`src/rtl/input_conditioner_pkg.sv`:
```
// Shared types and default constants for the push-button / sensor input conditioner.
package input_conditioner_pkg;

  typedef enum logic [1:0] {
    IDLE    = 2'd0,
    PRESSED = 2'd1,
    LONG    = 2'd2
  } cond_state_t;

  localparam int DEFAULT_NUM_CHANNELS      = 5;
  localparam int DEFAULT_DEBOUNCE_CYCLES   = 33;
  localparam int DEFAULT_LONG_PRESS_CYCLES = 32768;

endpackage

```
`src/rtl/input_conditioner_if.sv`:
```
// Raw pin inputs and conditioned per-channel outputs of the input conditioner.
interface input_conditioner_if
  import input_conditioner_pkg::*;
#(
  parameter int NUM_CHANNELS = DEFAULT_NUM_CHANNELS
);

  logic [NUM_CHANNELS-1:0] nIn;
  logic [NUM_CHANNELS-1:0] Level;
  logic [NUM_CHANNELS-1:0] Press;
  logic [NUM_CHANNELS-1:0] Release;
  logic [NUM_CHANNELS-1:0] LongPress;

  modport master (
    output nIn,
    input  Level,
    input  Press,
    input  Release,
    input  LongPress
  );

  modport slave (
    input  nIn,
    output Level,
    output Press,
    output Release,
    output LongPress
  );

endinterface

```
`src/rtl/conditioner_channel.sv`:
```
// One input channel: two-flop synchroniser, optional debounce, and hold-time FSM
// producing registered Level plus Press / Release / LongPress pulses.
module conditioner_channel
  import input_conditioner_pkg::*;
#(
  parameter int DEBOUNCE_CYCLES   = DEFAULT_DEBOUNCE_CYCLES,
  parameter int LONG_PRESS_CYCLES = DEFAULT_LONG_PRESS_CYCLES,
  parameter bit BYPASS            = 1'b0
) (
  input  logic Clock,
  input  logic nReset,
  input  logic n_in,
  output logic level,
  output logic press_pulse,
  output logic release_pulse,
  output logic long_pulse
);

  localparam int DEB_W  = $clog2(DEBOUNCE_CYCLES + 1);
  localparam int HOLD_W = $clog2(LONG_PRESS_CYCLES + 1);
  localparam logic [DEB_W-1:0]  DEB_LAST  = DEB_W'(DEBOUNCE_CYCLES - 1);
  localparam logic [HOLD_W-1:0] HOLD_MAX  = HOLD_W'(LONG_PRESS_CYCLES);
  localparam logic [HOLD_W-1:0] HOLD_LAST = HOLD_W'(LONG_PRESS_CYCLES - 1);

  logic              sync1_reg, sync2_reg;
  logic              active;
  logic [DEB_W-1:0]  deb_cnt_reg, deb_cnt_next;
  logic [HOLD_W-1:0] hold_cnt_reg, hold_cnt_next;
  cond_state_t       state_reg, state_next;
  logic              level_reg, level_next;
  logic              press_reg, press_next;
  logic              release_reg, release_next;
  logic              long_reg, long_next;

  assign active = ~sync2_reg;

  // Synchroniser resets to the released (pulled-up) pin level.
  always_ff @(posedge Clock or negedge nReset) begin
    if (!nReset) begin
      sync1_reg <= 1'b1;
      sync2_reg <= 1'b1;
    end else begin
      sync1_reg <= n_in;
      sync2_reg <= sync1_reg;
    end
  end

  // Debounce: the level flips on the cycle the disagreement count would hit the window.
  always_comb begin
    deb_cnt_next = '0;
    level_next   = level_reg;
    if (BYPASS) begin
      level_next = active;
    end else if (active != level_reg) begin
      if (deb_cnt_reg == DEB_LAST) begin
        level_next = active;
      end else begin
        deb_cnt_next = deb_cnt_reg + DEB_W'(1);
      end
    end
  end

  always_comb begin
    state_next    = state_reg;
    hold_cnt_next = hold_cnt_reg;
    press_next    = 1'b0;
    release_next  = 1'b0;
    long_next     = 1'b0;
    case (state_reg)
      IDLE: begin
        if (level_next) begin
          state_next    = PRESSED;
          press_next    = 1'b1;
          hold_cnt_next = '0;
        end
      end
      PRESSED: begin
        if (!level_next) begin
          state_next    = IDLE;
          release_next  = 1'b1;
          hold_cnt_next = '0;
        end else begin
          if (hold_cnt_reg != HOLD_MAX) begin
            hold_cnt_next = hold_cnt_reg + HOLD_W'(1);
          end
          if (hold_cnt_reg == HOLD_LAST) begin
            state_next = LONG;
            long_next  = 1'b1;
          end
        end
      end
      LONG: begin
        // Counter stays saturated here, so LongPress cannot repeat until re-press.
        if (!level_next) begin
          state_next    = IDLE;
          release_next  = 1'b1;
          hold_cnt_next = '0;
        end
      end
      default: begin
        state_next    = IDLE;
        hold_cnt_next = '0;
      end
    endcase
  end

  always_ff @(posedge Clock or negedge nReset) begin
    if (!nReset) begin
      deb_cnt_reg  <= '0;
      hold_cnt_reg <= '0;
      state_reg    <= IDLE;
      level_reg    <= 1'b0;
      press_reg    <= 1'b0;
      release_reg  <= 1'b0;
      long_reg     <= 1'b0;
    end else begin
      deb_cnt_reg  <= deb_cnt_next;
      hold_cnt_reg <= hold_cnt_next;
      state_reg    <= state_next;
      level_reg    <= level_next;
      press_reg    <= press_next;
      release_reg  <= release_next;
      long_reg     <= long_next;
    end
  end

  assign level         = level_reg;
  assign press_pulse   = press_reg;
  assign release_pulse = release_reg;
  assign long_pulse    = long_reg;

endmodule

```
`src/rtl/input_conditioner.sv`:
```
// Multi-channel input conditioner: one independent conditioner_channel per active-low pin.
module input_conditioner
  import input_conditioner_pkg::*;
#(
  parameter int                      NUM_CHANNELS      = DEFAULT_NUM_CHANNELS,
  parameter int                      DEBOUNCE_CYCLES   = DEFAULT_DEBOUNCE_CYCLES,
  parameter int                      LONG_PRESS_CYCLES = DEFAULT_LONG_PRESS_CYCLES,
  parameter logic [NUM_CHANNELS-1:0] DEBOUNCE_MASK     = '1
) (
  input  logic                Clock,
  input  logic                nReset,
  input_conditioner_if.slave  bus
);

  logic [NUM_CHANNELS-1:0] level_vec;
  logic [NUM_CHANNELS-1:0] press_vec;
  logic [NUM_CHANNELS-1:0] release_vec;
  logic [NUM_CHANNELS-1:0] long_vec;

  for (genvar gi = 0; gi < NUM_CHANNELS; gi++) begin : g_ch
    // A cleared mask bit marks a clean sensor input that skips debouncing.
    conditioner_channel #(
      .DEBOUNCE_CYCLES   (DEBOUNCE_CYCLES),
      .LONG_PRESS_CYCLES (LONG_PRESS_CYCLES),
      .BYPASS            (!DEBOUNCE_MASK[gi])
    ) u_channel (
      .Clock         (Clock),
      .nReset        (nReset),
      .n_in          (bus.nIn[gi]),
      .level         (level_vec[gi]),
      .press_pulse   (press_vec[gi]),
      .release_pulse (release_vec[gi]),
      .long_pulse    (long_vec[gi])
    );
  end

  assign bus.Level     = level_vec;
  assign bus.Press     = press_vec;
  assign bus.Release   = release_vec;
  assign bus.LongPress = long_vec;

endmodule

```
`src/flat_wrapper.sv`:
```
// flat-port wrapper written by rule: the top's interface ports become plain ports
module input_conditioner_flat import input_conditioner_pkg::*;
#(
  parameter int                      NUM_CHANNELS      = DEFAULT_NUM_CHANNELS,
  parameter int                      DEBOUNCE_CYCLES   = DEFAULT_DEBOUNCE_CYCLES,
  parameter int                      LONG_PRESS_CYCLES = DEFAULT_LONG_PRESS_CYCLES,
  parameter logic [NUM_CHANNELS-1:0] DEBOUNCE_MASK     = '1
)
  (Clock, nReset, bus_nIn, bus_Level, bus_Press, bus_Release, bus_LongPress);
  input_conditioner_if #(.NUM_CHANNELS(NUM_CHANNELS)) bus_i ();
  input  logic Clock;
  input  logic nReset;
  input wire logic [$bits(bus_i.nIn)-1:0] bus_nIn;
  output wire logic [$bits(bus_i.Level)-1:0] bus_Level;
  output wire logic [$bits(bus_i.Press)-1:0] bus_Press;
  output wire logic [$bits(bus_i.Release)-1:0] bus_Release;
  output wire logic [$bits(bus_i.LongPress)-1:0] bus_LongPress;
  assign bus_i.nIn = bus_nIn;
  assign bus_Level = bus_i.Level;
  assign bus_Press = bus_i.Press;
  assign bus_Release = bus_i.Release;
  assign bus_LongPress = bus_i.LongPress;
  input_conditioner #(.NUM_CHANNELS(NUM_CHANNELS), .DEBOUNCE_CYCLES(DEBOUNCE_CYCLES), .LONG_PRESS_CYCLES(LONG_PRESS_CYCLES), .DEBOUNCE_MASK(DEBOUNCE_MASK)) u_core (.Clock(Clock), .nReset(nReset), .bus(bus_i));
endmodule
```
`config.mk`:
```
export PLATFORM = asap7
export DESIGN_NAME = input_conditioner_flat
export DESIGN_NICKNAME = d
export VERILOG_FILES = /design/src/rtl/input_conditioner_pkg.sv /design/src/rtl/input_conditioner_if.sv /design/src/rtl/conditioner_channel.sv /design/src/rtl/input_conditioner.sv /design/src/flat_wrapper.sv
export SDC_FILE = /design/constraint.sdc
export NUM_CORES = 1
export LEC_CHECK = 0
export BUFFER_PORTS_ARGS = -buffer_cell BUFx2_ASAP7_75t_R
export CAP_MARGIN = 20
export CORE_MARGIN = 1.2
export CORE_UTILIZATION = 45
export CORNER = BC
export CTS_BUF_LIST = BUFx4_ASAP7_75t_R
export DETAILED_ROUTE_END_ITERATION = 16
export PLACE_DENSITY = 0.65
export REMOVE_ABC_BUFFERS = 1
export SLEW_MARGIN = 20
export SYNTH_ARGS = -nofsm -noshare
export SYNTH_HDL_FRONTEND = slang
export SYNTH_SLANG_ARGS = --single-unit
```
`constraint.sdc`:
```
# times in ps, capacitances in fF
create_clock -name Clock -period 270 [get_ports Clock]
set_input_delay 27 -clock Clock [delete_from_list [all_inputs] [get_ports Clock]]
set_output_delay 27 -clock Clock [all_outputs]
set_load 1 [all_outputs]
```
==> results of run 1 <==
cells in the final DEF, fill, tap and decap left out, drive strengths merged, types with 14 or more instances in the layout:
cell type    n
AND2        34
AND3        69
AND4        25
AND5        18
AO21        54
BUF         96
DFFASRHQN  150
INV        105
NAND2       44
NOR2        34
OA21        35
OAI21       43
OR2         29
OR3         53
OR4         29
OR5         14
TIEHI      150
power groups by stage:
stage	combinational, mW	sequential (mW)	clock, mW
final	0.0841	0.498	0.529
after CTS	0.0832	0.498	0.539
after global routing	0.0901	0.498	0.562
after floorplan	0.0510	0.512	0
after detailed placement	0.0769	0.513	0
after global placement	0.0766	0.513	0
per-stage QoR:
stage / setup slack, ps / power (mW)
floorplan: 8.42 / 0.563
global placement: 23.1 / 0.590
detailed placement: 21.3 / 0.590
CTS: 15.5 / 1.12
global route: 6.06 / 1.15
finish: 13.8 / 1.11
layer usage:
| metal | global-route usage | share of wire |
|---|---|---|
| M2 | 0.175 | 0.43 |
| M3 | 0.143 | 0.50 |
| M4 | 0.0175 | 0.064 |
| M5 | 0.0138 | 0.013 |
| M6 | 0 | 0 |
| M7 | 0 | 0 |
worst paths after layout:
path	end	cells past startpoint	start
min in group Clock	u_core.g_ch[2].u_channel.sync1_reg$_DFF_PN1_	4	bus_nIn[2]
max in group asynchronous	u_core.g_ch[1].u_channel.hold_cnt_reg[9]$_DFFE_PN0P_	5	nReset
min	u_core.g_ch[1].u_channel.sync2_reg$_DFF_PN1_	4	nReset
max	u_core.g_ch[1].u_channel.hold_cnt_reg[4]$_DFFE_PN0P_	6	u_core.g_ch[1].u_channel.deb_cnt_reg[0]$_DFF_PN0_
min reg2reg	u_core.g_ch[1].u_channel.sync2_reg$_DFF_PN1_	1	u_core.g_ch[1].u_channel.sync1_reg$_DFF_PN1_
max reg2reg	u_core.g_ch[1].u_channel.hold_cnt_reg[4]$_DFFE_PN0P_	6	u_core.g_ch[1].u_channel.deb_cnt_reg[0]$_DFF_PN0_
cell families (layout without fill, tap and decap cells):
family          after synthesis  in the layout
simple gates                357            357
compound gates              188            188
flops                       150            150
buf+inv                     139            202
xor+xnor                     18             18
other cells                   1            150
worst max-delay path, delay by kind of cell (launching register included):
kind               cells  cell delay (ps)
DFF                    1               60
AOI/OAI and AO/OA      1               27
and+or+nand+nor        5              162
layout make-up:
class	count	area share
Sequential cell	150	0.409
Inverter	93	0.0294
Clock inverter	13	0.00997
Clock buffer	19	0.0140
Tap cell	120	0.0252
Tie cell	150	0.0472
Timing Repair Buffer	77	0.0448
Multi-Input combinational cell	563	0.420
==> run_results.csv, run 1 <==
group,metric,value,unit
run_status,status,"completed",
route,m2_length,886,um
cts,cts-htree-levels,4,
cells_and_area,fin_util,0.521,
pwr,p_leak,68.7,nW
synth,syn_inst,853,
cells_and_area,fin_cells,1185,
synth,yosys.area_share.simple,0.276,
global_route,grt_pass1_wl,3530,um
setup_path,crit_chain,"NAND2x1, OR5x1, AND5x1, OR3x1, OR2x2, OA211x2",
setup_path,critPathSlowestCell,"DFFASRHQNx1",
synth,synth_area,123,um^2
cts,clk_pin_slew,20,ps
flow_run,cap_viol_max_count,0,
global_route,grt_pass1_vias,7577,
timing,worstMarginPinSlew,107,ps
timing,fin_tns_setup,0,ps
placed_design,port-buffer-count,26,
route,viasPerCell,7.11,
pwr,power_frac_comb,0.076,
pwr,switching_share,0.357,
timing,finalSetupViolations,0,
synth,yosysUniqueCellTypes,38,
pwr,pwr-share-seq,0.448,
synth,synth_most_common_cell,"DFFASRHQNx1",
floorplanning,fp.dieH,18.9,um
synth,synth_compound_area_frac,0.176,
timing,min_period_over_period,0.949,
route,routed-wl-m4,133,um
route,wl_per_cell,1.76,um
pwr,power_frac_clock,0.476,
floorplanning,core,267,um^2
setup_path,r2r_setup_slack,14,ps
route,wl_m3,1040,um
setup_path,crit_path_start_kind,"flip-flop",
cells_and_area,fin_area,139,um^2
setup_path,critPathRequiredTime,321,ps
timing,max_freq,3900,MHz
synth,ys_seq_elements,150,
cts,cts_made_buffers,17,
cts,clock_path_buffers,2,
cts,cts_hold_buf,20,
pwr,power_density,8000,nW/um^2
cells_and_area,fin_nets,1059,
cts,root_buffer,"BUFx4",
setup_path,worstPathMaxFanout,9,
synth,yosysWarnings,1,
setup_path,critPathMaxStageDelay,60,ps
route,vias,8431,
pwr,p_int,0.715,mW
synth,synth.avg_cell_area,0.144,um^2
cells_and_area,seq_area,56.9,um^2
floorplanning,die_width,18.9,um
cts,clkSinkCount,150,
synth,ys_async_sr_fraction,1.00,
synth,synth-main-ff-cell,"DFFASRHQNx1",
timing,slew_headroom,0.666,
synth,synth_comb_area_leader,"simple AND/OR/NAND/NOR gates",
cells_and_area,diodes,0,
cells_and_area,fill_cells,1427,
synth,ys_top_cells_by_count,"DFFASRHQNx1, INVx1, AND3x1",
cts,post-cts-setup-buffers,0,
synth,ys_seq_area_frac,0.463,
synth,ys_top_cells_by_area,"DFFASRHQNx1, AND3x1, OAI21x1, AO21x1, OR3x1",
cells_and_area,layout-drive-gt1-share,0.235,
timing,clock_skew,5.23,ps
setup_path,endpoint_kind,"flip-flop",
cts,cts_tree,"built",
floorplanning,boundaryPins,27,
placed_design,placed_cell_area,134,um^2
timing,period_minus_slack,256,ps
cts,clk_latency,57,ps
placed_design,dp_hpwl,1480,um
cells_and_area,multi_input_area,58.3,um^2
global_route,grt_max_degree,39,
placed_design,gp_congestion,0.551,
cts,cts_resized,0,
worst_hold_path,hold_path_class,"input port to asynchronous set/reset pin",
global_route,grt_overflow,0,
cells_and_area,largest_reg_flops,80,
placed_design,post-place-cells,1131,
synth,yosysTopAreaCellShare,0.463,
timing,rsz0062_at_grt,"false",
route,ant_nets,0,
synth,synth_xor_area_frac,0.0235,
timing,finalHoldViolations,0,
pwr,vdd_drop_max,4.38,mV
timing,drv_slew,0,
floorplanning,die_area,358,um^2
route,drtPass1Iterations,4,
timing,timing.hold.ws,1.90,ps
cells_and_area,syn_to_final_growth,13.1,%
synth,synth_fa_ha_area_frac,0,
route,drt-total-wl,2080,um
setup_path,crit_type,"flip-flop to flip-flop",
pwr,netSwitchingPower,0.397,mW
route,drt_iter0_markers,193,
route,drcViolationCount,0,
floorplanning,num_rows,60,
synth,synth_top_area_cell,"DFFASRHQNx1",
floorplanning,initial_core_util,0.460,
global_route,grt_util_all_layers,0.0713,
setup_path,arrival,308,ps
No activity file was read; power rests on OpenSTA's default activity.
==> run 2, diff against run 1 <==
ABC_AREA = 1   (was default)
CORE_UTILIZATION = 40   (was 45)
PLACE_DENSITY = default   (was 0.65)
clock period = 260 ps   (was 270 ps; I/O delays follow)
==> run_results.csv, run 2 <==
group,metric,value,unit
run_status,status,"completed",
timing,slew_headroom,0.668,
timing,drv_slew,0,
synth,yosysWarnings,1,
cts,clk_pin_slew,21,ps
setup_path,critPathLaunch,"u_core.g_ch[4].u_channel.hold_cnt_reg[0]$_DFFE_PN0P_",
synth,ys_seq_elements,150,
cells_and_area,fill_cells,1742,
setup_path,endpoint,"u_core.g_ch[4].u_channel.hold_cnt_reg[12]$_DFFE_PN0P_",
cts,cts_hold_buf,23,
global_route,grt_overflow,0,
worst_hold_path,holdPathStages,5,
global_route,grt_pass1_vias,7652,
timing,rsz0062_at_grt,"false",
synth,ys_top_cells_by_count,"INVx1, DFFASRHQNx1, NAND2x1",
placed_design,post-place-cells,1278,
global_route,grt_max_degree,32,
pwr,finalPower,1.15,mW
cells_and_area,largest_reg_flops,80,
setup_path,worst_r2r_endpoint,"u_core.g_ch[4].u_channel.hold_cnt_reg[12]$_DFFE_PN0P_",
synth,ys_seq_area_frac,0.417,
setup_path,critPathRequiredTime,303,ps
cells_and_area,fin_cells,1334,
timing,clock_skew,5.02,ps
cells_and_area,diodes,0,
synth,synth.avg_cell_area,0.136,um^2
floorplanning,initial_core_util,0.409,
setup_path,endpoint_kind,"flip-flop",
synth,synth_top_area_cell,"DFFASRHQNx1",
setup_path,r2r_cells,7,
cells_and_area,syn_to_final_growth,10.9,%
global_route,grt_util_all_layers,0.0599,
timing,fin_tns_setup,0,ps
cts,cts_made_buffers,17,
cells_and_area,final_common_cell,"INVx1",
synth,synth_area,136,um^2
synth,ys_top_cells_by_area,"DFFASRHQNx1, OAI21x1, NAND2x1, NOR2x1, INVx1",
cts,cts_resized,0,
floorplanning,die_area,435,um^2
global_route,grt_pass1_wl,3470,um
cts,clkSinkCount,150,
flow_run,cap_viol_max_count,0,
route,viasPerCell,6.20,
pwr,p_leak,72.4,nW
route,ant_nets,0,
synth,syn_inst,1000,
cts,cts_tree,"built",
synth,yosysTopAreaCellShare,0.417,
pwr,power_density,7610,nW/um^2
setup_path,r2r-start,"u_core.g_ch[4].u_channel.hold_cnt_reg[0]$_DFFE_PN0P_",
cts,cts-htree-levels,4,
route,drt_iter0_markers,136,
placed_design,gp_congestion,0.547,
setup_path,r2r_setup_slack,31,ps
placed_design,port-buffer-count,26,
pwr,vdd_drop_max,3.90,mV
timing,period_minus_slack,229,ps
floorplanning,die_width,20.9,um
floorplanning,num_rows,67,
timing,finalHoldViolations,0,
timing,layout_setup_ws,31.2,ps
timing,worstMarginPinSlew,106,ps
route,drtPass1Iterations,4,
timing,finalSetupViolations,0,
placed_design,dp_hpwl,1460,um
route,drt-total-wl,2020,um
setup_path,worstPathMaxFanout,6,
cells_and_area,fin_util,0.454,
route,drcViolationCount,0,
setup_path,arrival,271,ps
timing,max_freq,4370,MHz
worst_hold_path,hold_path_class,"input port to flip-flop",
cts,clock_path_buffers,2,
floorplanning,boundaryPins,27,
route,wl_per_cell,1.51,um
floorplanning,fp.dieH,20.9,um
synth,synth_most_common_cell,"INVx1",
cells_and_area,layout-drive-gt1-share,0.185,
placed_design,dp_slack,35.3,ps
setup_path,crit_path_start_kind,"flip-flop",
cells_and_area,final_cell_mix,"INVx1, DFFASRHQNx1, TIEHIx1",
synth,yosysUniqueCellTypes,30,
setup_path,crit_type,"flip-flop to flip-flop",
timing,min_period_over_period,0.880,
cts,clk_latency,59,ps
synth,synth-main-ff-cell,"DFFASRHQNx1",
route,vias,8275,
floorplanning,core,333,um^2
cts,post-cts-setup-buffers,0,
synth,ys_async_sr_fraction,1.00,
cts,root_buffer,"BUFx4",
cells_and_area,fin_nets,1194,
## run 2: cells by family after synthesis
logic type	Yosys count	synth area share
DFF	150	0.417
AOI/OAI and AO/OA	181	0.150
and+or+nand+nor	422	0.304
other	1	0.000321
buffers and inverters	203	0.0787
xor gates and xnor gates	43	0.0506
## run 2: worst max-delay path, cell delays in order, from the launching register on
cell and delay [ps]:
DFFASRHQNx1 57, NOR2x1 29, NAND2x1 28, NOR2x1 28, NAND2x1 27, XOR2x2 30
NAND2x1 8, OAI21x1 7
## run 2: final cells by class
type                    count  area, um^2  area share
inverters                 161        7.17      0.0475
well taps                 134        3.91      0.0259
repair buffers             61        4.68      0.0310
clock inverters            15        1.52      0.0100
flip-flops and latches    150        56.9       0.376
multi-input cells         646        68.7       0.455
clock buffers              17        1.74      0.0115
tie cells                 150        6.56      0.0434
## run 2: worst min-delay path by stage
stage	from	to	slack [ps]
floorplan	nReset	u_core.g_ch[0].u_channel.sync1_reg$_DFF_PN1_	0.2
global placement	bus_nIn[2]	u_core.g_ch[2].u_channel.sync1_reg$_DFF_PN1_	27
detailed placement	bus_nIn[2]	u_core.g_ch[2].u_channel.sync1_reg$_DFF_PN1_	27
CTS	nReset	u_core.g_ch[4].u_channel.hold_cnt_reg[1]$_DFFE_PN0P_	0.2
global route	bus_nIn[1]	u_core.g_ch[1].u_channel.sync1_reg$_DFF_PN1_	7
finish	bus_nIn[1]	u_core.g_ch[1].u_channel.sync1_reg$_DFF_PN1_	12
## run 2: where the power goes
group / internal [mW] / switching [mW] / leakage (nW)
logic: 0.0268 / 0.0656 / 54.9
registers: 0.501 / 0.00999 / 15.2
clock network: 0.192 / 0.354 / 2.27
total: 0.719 / 0.430 / 72.4
## run 2: routing by layer
layer  part of all wire  GRT usage  routed length [um]
M7                    0          0                   0
M6                    0          0                   0
M3                 0.48      0.116                 979
M4                0.058     0.0177                 117
M2                 0.44      0.145                 890
M5                0.016     0.0144                  32
## run 2: per-stage QoR
stage	instance area, um^2	hold slack, ps
2_1_floorplan	139	0.208
3_3_place_gp	146	27.1
3_5_place_dp	146	27.2
4_1_cts	151	0.206
5_1_grt	151	6.68
6_report	151	11.8
==> run 3, diff against run 2 <==
ABC_AREA = default   (was 1)
BUFFER_PORTS_ARGS = -buffer_cell BUFx3_ASAP7_75t_R   (was -buffer_cell BUFx2_ASAP7_75t_R)
CAP_MARGIN = default   (was 20)
==> run_results.csv, run 3 (synthesis gave the netlist of run 1 again) <==
group,metric,value,unit
timing,finalHoldViolations,0,
global_route,grt_max_degree,49,
global_route,grt_pass1_vias,7689,
route,drcViolationCount,0,
setup_path,crit_type,"flip-flop to flip-flop",
cts,cts-htree-levels,4,
pwr,vdd_drop_max,2.61,mV
timing,layout_setup_ws,14.1,ps
route,m2_length,912,um
setup_path,critPathSlowestCell,"DFFASRHQNx1",
placed_design,dp_slack,20.6,ps
route,drt_iter0_markers,175,
timing,rsz0062_at_grt,"false",
setup_path,critPathRequiredTime,303,ps
route,viasPerCell,6.98,
floorplanning,num_rows,64,
global_route,grt_util_all_layers,0.0676,
run_status,status,"completed",
route,ant_nets,0,
cells_and_area,final_cell_mix,"DFFASRHQNx1, TIEHIx1, INVx1",
timing,timing.hold.ws,2.82,ps
worst_hold_path,hold_path_class,"input port to asynchronous set/reset pin",
timing,finalSetupViolations,0,
cts,clk_pin_slew,18,ps
setup_path,worstPathMaxFanout,4,
placed_design,placed_cell_area,136,um^2
setup_path,r2r_setup_slack,14,ps
cts,clock_path_buffers,2,
timing,worstMarginPinSlew,116,ps
floorplanning,initial_core_util,0.407,
setup_path,r2r_cells,6,
cts,cts_hold_buf,23,
timing,max_freq,4070,MHz
setup_path,crit_path_start_kind,"flip-flop",
global_route,grt_pass1_wl,3570,um
timing,clock_skew,4.27,ps
route,routed-wl-m4,130,um
placed_design,dp_hpwl,1500,um
route,wl_m3,1040,um
cts,clk_latency,56,ps
global_route,grt_overflow,0,
floorplanning,die_area,397,um^2
route,drtPass1Iterations,4,
cts,post-cts-setup-buffers,0,
setup_path,endpoint_kind,"flip-flop",
timing,slew_headroom,0.637,
floorplanning,core,301,um^2
cts,cts_resized,0,
pwr,power_density,7890,nW/um^2
setup_path,crit_chain,"OR5x1, OR5x1, OR5x2, NOR3x2, AND3x4, OR2x6",
timing,min_period_over_period,0.946,
cells_and_area,diodes,0,
setup_path,crit_top_cell,"OR5x1",
floorplanning,fp.dieH,19.9,um
setup_path,critPathMaxStageDelay,53,ps
placed_design,gp_congestion,0.559,
floorplanning,die_width,19.9,um
cts,cts_made_buffers,17,
setup_path,arrival,289,ps
cts,cts_tree,"built",
cts,clkSinkCount,150,
flow_run,cap_viol_max_count,0,
cts,root_buffer,"BUFx4",
timing,drv_slew,0,
cells_and_area,multi_input_area,58.3,um^2
floorplanning,boundaryPins,27,
pwr,finalPower,1.11,mW
setup_path,r2r-start,"u_core.g_ch[1].u_channel.hold_cnt_reg[4]$_DFFE_PN0P_",
timing,period_minus_slack,246,ps
setup_path,critPathLaunch,"u_core.g_ch[1].u_channel.hold_cnt_reg[4]$_DFFE_PN0P_",
route,wl_per_cell,1.75,um
setup_path,endpoint,"u_core.g_ch[1].u_channel.state_reg[1]$_DFFE_PN0P_",
route,vias,8427,
route,drt-total-wl,2110,um
cells_and_area,fin_nets,1075,
cells_and_area,largest_reg_flops,80,
setup_path,worst_r2r_endpoint,"u_core.g_ch[1].u_channel.state_reg[1]$_DFFE_PN0P_",
placed_design,port-buffer-count,26,
cells_and_area,layout-drive-gt1-share,0.245,
cells_and_area,fill_cells,1608,
cells_and_area,syn_to_final_growth,14.2,%
cells_and_area,seq_area,56.9,um^2
pwr,p_leak,71.2,nW
cells_and_area,fin_area,140,um^2
## run 3: changes by cell type in the layout (fill, tap and decap cells not counted), sizes merged, moves of 18 or more
cell	before	now
OR3	9	53
OR4	1	29
OAI21	117	43
XOR2	32	5
NOR2	115	34
AND5	0	18
NAND3	30	3
BUF	78	112
INV	175	105
OR2	2	29
AO21	22	54
NAND2	152	44
OA21	11	35
## run 3: worst max-delay path: cells and delay by family (launching register included)
kind | cells | cell delay (ps)
flip-flops | 1 | 53
AND/OR/NAND/NOR | 6 | 179
## run 3: report_power, final
| group | internal, mW | switching, mW | leakage (nW) |
|---|---|---|---|
| clock | 0.192 | 0.308 | 1.94 |
| sequential | 0.503 | 0.0126 | 15.2 |
| combinational | 0.0346 | 0.0567 | 54.1 |
## run 3: worst min-delay path by stage
stage                          start                                                 to  slack, ps  cells past startpoint
after detailed placement  bus_nIn[4]       u_core.g_ch[4].u_channel.sync1_reg$_DFF_PN1_         26                      1
after global placement    bus_nIn[0]       u_core.g_ch[0].u_channel.sync1_reg$_DFF_PN1_         26                      1
after floorplan               nReset       u_core.g_ch[0].u_channel.sync1_reg$_DFF_PN1_        0.2                      0
after CTS                     nReset  u_core.g_ch[2].u_channel.deb_cnt_reg[1]$_DFF_PN0_          4                      4
after global routing          nReset  u_core.g_ch[2].u_channel.deb_cnt_reg[1]$_DFF_PN0_        0.7                      4
final                         nReset  u_core.g_ch[2].u_channel.deb_cnt_reg[1]$_DFF_PN0_          3                      4
## run 3: final cells by class
type | count | area share
multi-input cells | 563 | 0.416
flip-flops and latches | 150 | 0.405
repair buffers | 93 | 0.0565
tie cells | 150 | 0.0468
inverters | 93 | 0.0291
well taps | 128 | 0.0266
clock buffers | 19 | 0.0138
clock inverters | 12 | 0.00561
## run 3: metal layers
metal | part of all wire | track usage | vias to the layer above
M1 | - | - | 3278
M2 | 0.43 | 0.165 | 4810
M3 | 0.49 | 0.132 | 308
M4 | 0.061 | 0.0177 | 31
M5 | 0.017 | 0.0158 | 0
M6 | 0 | 0 | 0
M7 | 0 | 0 | -
## run 3: stage by stage
stage	utilization	cells	TNS (ps)
CTS	0.465	1208	0
finish	0.465	1208	0
global route	0.465	1208	0
global placement	0.451	1154	0
detailed placement	0.451	1154	0
floorplan	-	956	-1.58
